==> config.mk <==
export PLATFORM = asap7
export DESIGN_NAME = conv_array_acc
export DESIGN_NICKNAME = d
export VERILOG_FILES = /design/src/rtl/conv_array_acc.sv
export SDC_FILE = /design/constraint.sdc
export NUM_CORES = 2
export LEC_CHECK = 0
export BUFFER_PORTS_ARGS = -buffer_cell BUFx4_ASAP7_75t_R
export CORE_UTILIZATION = 60
export CORNER = TC
export CTS_CLUSTER_SIZE = 25
export DETAILED_ROUTE_END_ITERATION = 6
export PLACE_DENSITY = 0.91
export SETUP_SLACK_MARGIN = 2.0
export SYNTH_ARGS = -nofsm -noshare
export SYNTH_HDL_FRONTEND = slang
export SYNTH_SLANG_ARGS = --single-unit
==> constraint.sdc <==
# times in ps, capacitances in fF
create_clock -name clk1 -period 1201 [get_ports clk1]
set_clock_uncertainty 10 [all_clocks]
set_input_delay 120.1 -clock clk1 [delete_from_list [all_inputs] [get_ports clk1]]
set_output_delay 120.1 -clock clk1 [all_outputs]
set_load 2 [all_outputs]
==> src/rtl/conv_array_acc.sv <==
// conv_array_acc: KxK sliding-window convolution core with multi-channel accumulation.
// One IFM channel streams in raster order. K-1 line buffers feed a KxK window, and the
// window dot product with the latched weights is folded into an OFM-sized psum buffer.
// The last channel's totals leave on a valid/ready stream that back-pressures the input.
module conv_array_acc #(
    parameter int IFM_DATA_WIDTH = 8,
    parameter int WEIGHT_WIDTH   = 8,
    parameter int DATA_WIDTH     = 16,
    parameter int KERNEL_SIZE    = 3,
    parameter int IFM_WIDTH      = 9,
    parameter int IFM_HEIGHT     = 9,
    parameter int NUM_CHANNEL    = 3
) (
    input  logic                                            clk1,
    input  logic                                            rst_n,
    input  logic                                            start_conv,
    input  logic                                            wgt_valid,
    input  logic [KERNEL_SIZE*KERNEL_SIZE*WEIGHT_WIDTH-1:0] wgt_in,
    input  logic                                            ifm_valid,
    output logic                                            ifm_ready,
    input  logic [IFM_DATA_WIDTH-1:0]                       ifm_in,
    output logic                                            out_valid,
    input  logic                                            out_ready,
    output logic [DATA_WIDTH-1:0]                           out_data,
    output logic                                            out_last,
    output logic                                            busy,
    output logic                                            done,
    output logic [$clog2(NUM_CHANNEL+1)-1:0]                channel_num
);

    localparam int K       = KERNEL_SIZE;
    localparam int OFM_W   = IFM_WIDTH - K + 1;
    localparam int OFM_H   = IFM_HEIGHT - K + 1;
    localparam int OFM_PIX = OFM_W * OFM_H;
    localparam int COL_W   = $clog2(IFM_WIDTH);
    localparam int ROW_W   = $clog2(IFM_HEIGHT);
    localparam int ADDR_W  = (OFM_PIX > 1) ? $clog2(OFM_PIX) : 1;
    localparam int CH_W    = $clog2(NUM_CHANNEL + 1);
    localparam int PROD_W  = IFM_DATA_WIDTH + WEIGHT_WIDTH;
    localparam int WGT_W   = K * K * WEIGHT_WIDTH;

    typedef enum logic [2:0] {
        S_IDLE,
        S_LOAD_WGT,
        S_STREAM,
        S_DRAIN,
        S_DONE
    } state_t;

    state_t state, next_state;

    logic [COL_W-1:0]  col_cnt;
    logic [ROW_W-1:0]  row_cnt;
    logic [ADDR_W-1:0] oaddr;
    logic [WGT_W-1:0]  wgt_reg;

    logic adv, accept, chan_end, win_ok, first_chan, last_chan;

    logic [IFM_DATA_WIDTH-1:0] line_buf [KERNEL_SIZE-1][IFM_WIDTH];
    logic [IFM_DATA_WIDTH-1:0] win      [KERNEL_SIZE][KERNEL_SIZE];
    logic [DATA_WIDTH-1:0]     psum     [OFM_PIX];
    logic [DATA_WIDTH-1:0]     win_sum;

    logic                  vld_p0, first_p0, last_p0;
    logic [ADDR_W-1:0]     addr_p0;
    logic                  vld_p1, first_p1, last_p1;
    logic [ADDR_W-1:0]     addr_p1;
    logic [DATA_WIDTH-1:0] sum_p1;

    // All sums wrap modulo 2^DATA_WIDTH; a product is reduced before it is accumulated.
    function automatic logic [DATA_WIDTH-1:0] wrap_data(input logic [PROD_W-1:0] value);
        return DATA_WIDTH'(value);
    endfunction

    // Global advance: everything downstream of the input freezes while an output waits.
    assign adv        = !(out_valid && !out_ready);
    assign accept     = ifm_valid && ifm_ready;
    assign chan_end   = accept && (row_cnt == ROW_W'(IFM_HEIGHT - 1))
                               && (col_cnt == COL_W'(IFM_WIDTH - 1));
    assign win_ok     = (row_cnt >= ROW_W'(K - 1)) && (col_cnt >= COL_W'(K - 1));
    assign first_chan = (channel_num == '0);
    assign last_chan  = (channel_num == CH_W'(NUM_CHANNEL - 1));

    // State register.
    always_ff @(posedge clk1 or negedge rst_n) begin
        if (!rst_n) state <= S_IDLE;
        else        state <= next_state;
    end

    // Next-state logic.
    always_comb begin
        next_state = state;
        case (state)
            S_IDLE:     if (start_conv) next_state = S_LOAD_WGT;
            S_LOAD_WGT: if (wgt_valid)  next_state = S_STREAM;
            S_STREAM:   if (chan_end)   next_state = last_chan ? S_DRAIN : S_LOAD_WGT;
            S_DRAIN:    if (out_valid && out_ready && out_last) next_state = S_DONE;
            S_DONE:     next_state = S_IDLE;
            default:    next_state = S_IDLE;
        endcase
    end

    // State-decoded outputs.
    always_comb begin
        busy      = (state != S_IDLE);
        done      = (state == S_DONE);
        ifm_ready = (state == S_STREAM) && adv;
    end

    // Raster position, OFM address and channel counters.
    always_ff @(posedge clk1 or negedge rst_n) begin
        if (!rst_n) begin
            col_cnt     <= '0;
            row_cnt     <= '0;
            oaddr       <= '0;
            channel_num <= '0;
        end else if (state == S_IDLE && start_conv) begin
            col_cnt     <= '0;
            row_cnt     <= '0;
            oaddr       <= '0;
            channel_num <= '0;
        end else if (accept) begin
            if (chan_end) begin
                col_cnt <= '0;
                row_cnt <= '0;
                oaddr   <= '0;
                if (!last_chan) channel_num <= channel_num + CH_W'(1);
            end else begin
                if (col_cnt == COL_W'(IFM_WIDTH - 1)) begin
                    col_cnt <= '0;
                    row_cnt <= row_cnt + ROW_W'(1);
                end else begin
                    col_cnt <= col_cnt + COL_W'(1);
                end
                if (win_ok) oaddr <= oaddr + ADDR_W'(1);
            end
        end
    end

    // Dot product of the current window with the latched weights (MSB slice is w[0][0]).
    always_comb begin
        win_sum = '0;
        for (int i = 0; i < K; i++) begin
            for (int j = 0; j < K; j++) begin
                win_sum = win_sum + wrap_data(PROD_W'(win[i][j]) *
                          PROD_W'(wgt_reg[(K*K-1-(i*K+j))*WEIGHT_WIDTH +: WEIGHT_WIDTH]));
            end
        end
    end

    // Pipeline control and output register.
    always_ff @(posedge clk1 or negedge rst_n) begin
        if (!rst_n) begin
            vld_p0    <= 1'b0;
            first_p0  <= 1'b0;
            last_p0   <= 1'b0;
            addr_p0   <= '0;
            vld_p1    <= 1'b0;
            first_p1  <= 1'b0;
            last_p1   <= 1'b0;
            addr_p1   <= '0;
            out_valid <= 1'b0;
            out_last  <= 1'b0;
            out_data  <= '0;
        end else if (adv) begin
            // p0: window holds a complete KxK neighbourhood of the pixel just accepted
            vld_p0    <= accept && win_ok;
            first_p0  <= first_chan;
            last_p0   <= last_chan;
            addr_p0   <= oaddr;
            // p1: window sum registered; channel tags travel with it across boundaries
            vld_p1    <= vld_p0;
            first_p1  <= first_p0;
            last_p1   <= last_p0;
            addr_p1   <= addr_p0;
            // p2: last channel presents the final total instead of writing it back
            out_valid <= vld_p1 && last_p1;
            out_last  <= vld_p1 && last_p1 && (addr_p1 == ADDR_W'(OFM_PIX - 1));
            if (vld_p1 && last_p1)
                out_data <= first_p1 ? sum_p1 : psum[addr_p1] + sum_p1;
        end
    end

    // Datapath storage: line buffers, window, weights, sum and psum buffer (never reset).
    always_ff @(posedge clk1) begin
        if (state == S_LOAD_WGT && wgt_valid) wgt_reg <= wgt_in;
        if (accept) begin
            for (int i = 0; i < K; i++) begin
                for (int j = 0; j < K - 1; j++) win[i][j] <= win[i][j+1];
            end
            for (int i = 0; i < K - 1; i++) win[i][K-1] <= line_buf[i][col_cnt];
            win[K-1][K-1] <= ifm_in;
            for (int i = 0; i < K - 2; i++) line_buf[i][col_cnt] <= line_buf[i+1][col_cnt];
            line_buf[K-2][col_cnt] <= ifm_in;
        end
        if (adv) sum_p1 <= win_sum;
        if (adv && vld_p1 && !last_p1)
            psum[addr_p1] <= first_p1 ? sum_p1 : psum[addr_p1] + sum_p1;
    end

endmodule

# == After elaboration in Yosys (flattened, before gate mapping) ==
# Memory sizes are Yosys's and may differ from the RTL's.
# Index checks and enable logic that the tools add are counted.
# word_totals
input_bits,86
n_memories,3
out_inout_bits,23
wordCells,129
mem_bits_rw,1000
register_bits,143
# classes
n_mul,9
n_reduce_logical,31
n_bitwise,2
order_cmp,4
addsub,13
muxes,36
n_eq_ne,13
# memory_table
memory,depth,width,rd,rd_ports_with_merged_regs,wr,line,source
psum,49,16,1,0,1,61,logic [DATA_WIDTH-1:0] psum [OFM_PIX];
line_buf,2,72,2,0,2,59,logic [IFM_DATA_WIDTH-1:0] line_buf [KERNEL_SIZE-1][IFM_WIDTH];
win,3,24,3,0,3,60,logic [IFM_DATA_WIDTH-1:0] win [KERNEL_SIZE][KERNEL_SIZE];
# ops
operator,count
16-bit adder,9
8-bit by 8-bit multiplier with 16-bit output,9
72-bit two-way mux,1
8-bit binary-select mux with 4-bit select,2
8-bit two-way mux,5
8-bit demux with 4-bit select,1
4-bit two-way mux,8
6-bit two-way mux,4
1-bit logical AND,16
16-bit two-way mux,1
3-bit two-way mux,4
3-bit one-hot mux with 4 select lines,1
2-bit two-way mux,5
3-bit nonzero test,3
4-bit by 1-bit adder with 4-bit output (second input constant),2
4-bit == test (second input constant),2
4-bit by 2-bit greater-or-equal comparator with 1-bit output (second input constant),2
2-bit != test (second input constant),4
6-bit by 1-bit adder with 6-bit output (second input constant),1
3-bit by 2-bit == test with 1-bit output (second input constant),2
6-bit == test (second input constant),1
2-bit AND reduction,3
5-bit greater-or-equal comparator (second input constant),1
5-bit by 1-bit less-than comparator with 1-bit output (second input constant),1
14 further kinds,20

# == Depth between registers and ports, before layout ==
# logic_depth
ltp_word,10
ltp_mapped,35
ltp_nobuf,33

# == Least setup slack after synthesis ==
# Ideal clock, no wire load.
# synth_path
path_kind,register to register
startpoint,reg addr_p1[1]
endpoint,reg out_data[15]
synth_period_minus_slack_ps,1128.4
path_stages_with_launch,36
arrival_time_ps,1099.4
path_slack_ps,72.6
n_path_buf,9
setup_ps,19.0
cell_sequence,DFFASRHQNx1 > BUFx6f > BUFx3 > BUFx2 > BUFx2 > BUFx2 > BUFx2 > BUFx2 > OA211x2 > OAI21x1 > AND4x1 > OA33x2 > OA21x2 > FAx1 > INVx1 > FAx1 > FAx1 > FAx1 > INVx1 > MAJx2 > OA21x2 > FAx1 > INVx1 > FAx1 > INVx1 > MAJx2 > MAJx2 > FAx1 > FAx1 > AND4x1 > AO21x1 > AND5x1 > OR5x1 > BUFx2 > BUFx3 > AO31x2
# synth_between
elab_chain_len,3
# synth_lines
element,line,source
start: declaration,67,logic [ADDR_W-1:0] addr_p1;
start signal: assignment,175,addr_p1 <= addr_p0;
memory read 49 x 16 bit,--,
16-bit adder,180,out_data <= first_p1 ? sum_p1 : psum[addr_p1] + sum_p1;
16-bit two-way mux,180,
end signal: assignment,180,
end: declaration,24,"output logic [DATA_WIDTH-1:0] out_data,"
# Every way passes these cells.
# A chain may end at the register's enable or synchronous reset.

# == Worst setup path after layout ==
# layout_path
startpoint,reg wgt_reg[40]
endpoint,reg sum_p1[14]
# layout_between
elab_chain_len,7
# layout_lines
element,line,source
start: declaration,55,logic [WGT_W-1:0] wgt_reg;
start signal: assignment,186,if (state == S_LOAD_WGT && wgt_valid) wgt_reg <= wgt_in;
8-bit by 8-bit multiplier with 16-bit output,145,win_sum = win_sum + wrap_data(PROD_W'(win[i][j]) *
16-bit adder (6 in a row),145,
end signal: assignment,196,if (adv) sum_p1 <= win_sum;
end: declaration,68,logic [DATA_WIDTH-1:0] sum_p1;
# Every way passes these cells.

==> impl_metrics.yaml <==
run_status:
  status: "finished, violations left"
  violations: "max-slew violations"
detailed_routing:
  drt-initial-drc-count: 2074
  dr_total_vias: 71673
  drt_wl_total_um: 24800
  drc: 0
  routedWlPerCell_um: 2.920
  ant_nets: 0
  via_per_inst: 8.438
  drt_pass1_iterations: 7
worst_setup_path:
  slowest_delay_ps: 66
  critical-path-slowest-cell: "FAx1"
  reg2reg_depth: 33
  rrSetupSlack_ps: 26
  r2r-start: "wgt_reg[40]$_DFFE_PP_"
  crit_path_start: "wgt_reg[40]$_DFFE_PP_"
  crit_top_cell: "FAx1"
  r2r-end: "sum_p1[14]$_DFFE_PN_"
  criticalPathCategory: "reg2reg"
  end_kind: "flop"
  cp-start-kind: "flop"
  setup.worst_path.end: "sum_p1[14]$_DFFE_PN_"
  cp_max_fo: 9
  crit_required_ps: 1298
  worstPathArrival_ps: 1272
place:
  dpl.hpwl_um: 17620
  place_inst: 8352
  io_buffers: 108
  place.gp.congestion: 0.6442
clock_network:
  cts.sinks: 1143
  clk_path_buf_depth: 3
  cts_root_buf: "BUFx8"
  cts_tree: "done"
  cts_max_level: 2
  insertion_delay_ps: 128
  cts_made_buffers: 60
  path_clk_slew_ps: 19
synthesis:
  synth_simple_gate_area_share_pct: 21.73
  yosysWarnings: 2
  synth_xor_area_share_pct: 4.809
  synthArstFlopShare_pct: 4.812
  syn_avg_cell_area_sq_um: 0.1267
  synth_comb_area_leader: "simple AND/OR/NAND/NOR gates"
  synth_compound_area_share_pct: 21.40
  synth_fa_ha_area_share_pct: 10.07
  ys_ff_latch: 1143
  synth.cell_area_sq_um: 1047
  syn_inst: 8265
  synth_cell_type_count: 51
  ys_dominant_reg_cell: "DFFHQNx1"
  ys_seq_area_share_pct: 32.29
final_layout:
  mostFrequentLayoutCell: "INVx1"
  multi_input_area_sq_um: 607.5
  regMostFlops: "psum"
  top_regs: "psum: 784 flops, line_buf: 144 flops"
  largest_register_ff_count: 784
  num_antenna_cells: 0
  fin_nets: 8623
  fillerInstances: 7233
  fin_cells: 8494
  regArea_sq_um: 338.4
  layout_common_cells: "INVx1, DFFHQNx1, NOR2x1"
  syn_to_final_growth_pct: 2.606
  drive_gt1_share_pct: 30.20
floorplanning:
  start_util_pct: 60.33
  fp.dieW_um: 43.78
  io_pins: 109
  coreArea_sq_um: 1736
  rows: 154
  die_h_um: 43.78
  dieArea_sq_um: 1916
timing:
  tightest_slew_ps: 409.8
  finalMaxSlewViolations: 111
  timing.fmax_mhz: 851.0
  period_needed_ps: 1175
  rsz0062_at_grt: "true"
  slew_headroom_pct: -28.06
  setup_viol: 0
  min_period_over_period_pct: 97.84
  fin_hold_ws_ps: 11.19
  fin_setup_tns_ps: 0
  hold_viol: 0
global_routing:
  grt_max_degree: 134
  grt_pass1_vias: 66264
  grt_pass1_wl_um: 37030
  grt.overflow.total: 0
  grt_util_all_layers_pct: 15.17
hold_path:
  whs_path_depth: 2
  hold_class: "in2reg"
  hp-start: "wgt_in[33]"
flow_run:
  drv_cap: 0
==> logic make-up (layout without fill, tap and decap cells) <==
family	Yosys count	in the layout
buffers and inverters	1824	1613
AND/OR/NAND/NOR	2561	2561
XOR/XNOR	314	314
AO/OA/AOI/OAI	1885	1885
other	1	55
adder cells (fa/ha/maj)	537	537
flip-flops	1143	1143
==> per-stage QoR <==
step / area (sq um) / util (%) / setup WS, ps
2_1_floorplan: 1050 / - / 72.64
3_3_place_gp: 1042 / 60.05 / 26.93
3_5_place_dp: 1042 / 60.05 / 16.31
4_1_cts: 1072 / 61.74 / 2.326
5_1_grt: 1074 / 61.91 / -10.47
6_report: 1074 / 61.91 / 25.94
==> area by class of cell <==
class	instances	area share, %
clock buffers	99	2.361
clock inverters	14	0.3474
inverters	1120	4.565
multi-input cells	5297	56.54
flip-flops and latches	1143	31.49
well taps	386	1.048
tie cells	55	0.2239
repair buffers	380	3.426
==> worst max-delay path: cells and delay by family (launching register included) <==
family | cells | cell delay (ps)
adders and majority gates | 16 | 655
and+or+nand+nor | 1 | 21
AOI/OAI and AO/OA | 3 | 83
DFF | 1 | 61
buffers and inverters | 11 | 248
xor gates and xnor gates | 2 | 72
==> metal layers <==
layer	vias up	global-route usage [%]	wire, um
M7	-	0.1645	27
M6	8	0.1222	31
M5	28	3.777	1033
M4	708	4.430	4079
M3	6760	32.60	12600
M2	39225	32.90	7030
M1	24944	-	-
==> synth_stat cells (182+ instances only) <==
cell      instances  area, sq um
OR2x2           182        15.92
OR3x1           216        18.90
NAND2x1         545        47.68
AND2x2          271        23.71
INVx1          1118        48.90
XNOR2x2         231        37.05
AO21x1          577        50.48
BUFx2           663        48.33
FAx1            480        97.98
OA21x2          575        58.68
NOR2x1         1067        93.34
DFFHQNx1       1088        317.3
==> timing repair <==
action	CTS	global route
endpoints found under the hold margin	0	3
setup endpoints to repair	2	3
hold buffers	0	1
setup buffers	2	26
resized for setup	2	26
pin swaps	2	18
==> how the worst min path moves through the flow <==
| stage | end |
|---|---|
| floorplan | psum[22][7]$_DFFE_PP_ |
| global placement | psum[22][7]$_DFFE_PP_ |
| detailed placement | psum[22][7]$_DFFE_PP_ |
| CTS | out_last$_DFFE_PN0N_ |
| global route | wgt_reg[8]$_DFFE_PP_ |
| finish | wgt_reg[33]$_DFFE_PP_ |
Power is left out: the tool's default activity adds up to more than one toggle a clock period on the data nets, which glitch-free logic cannot reach.
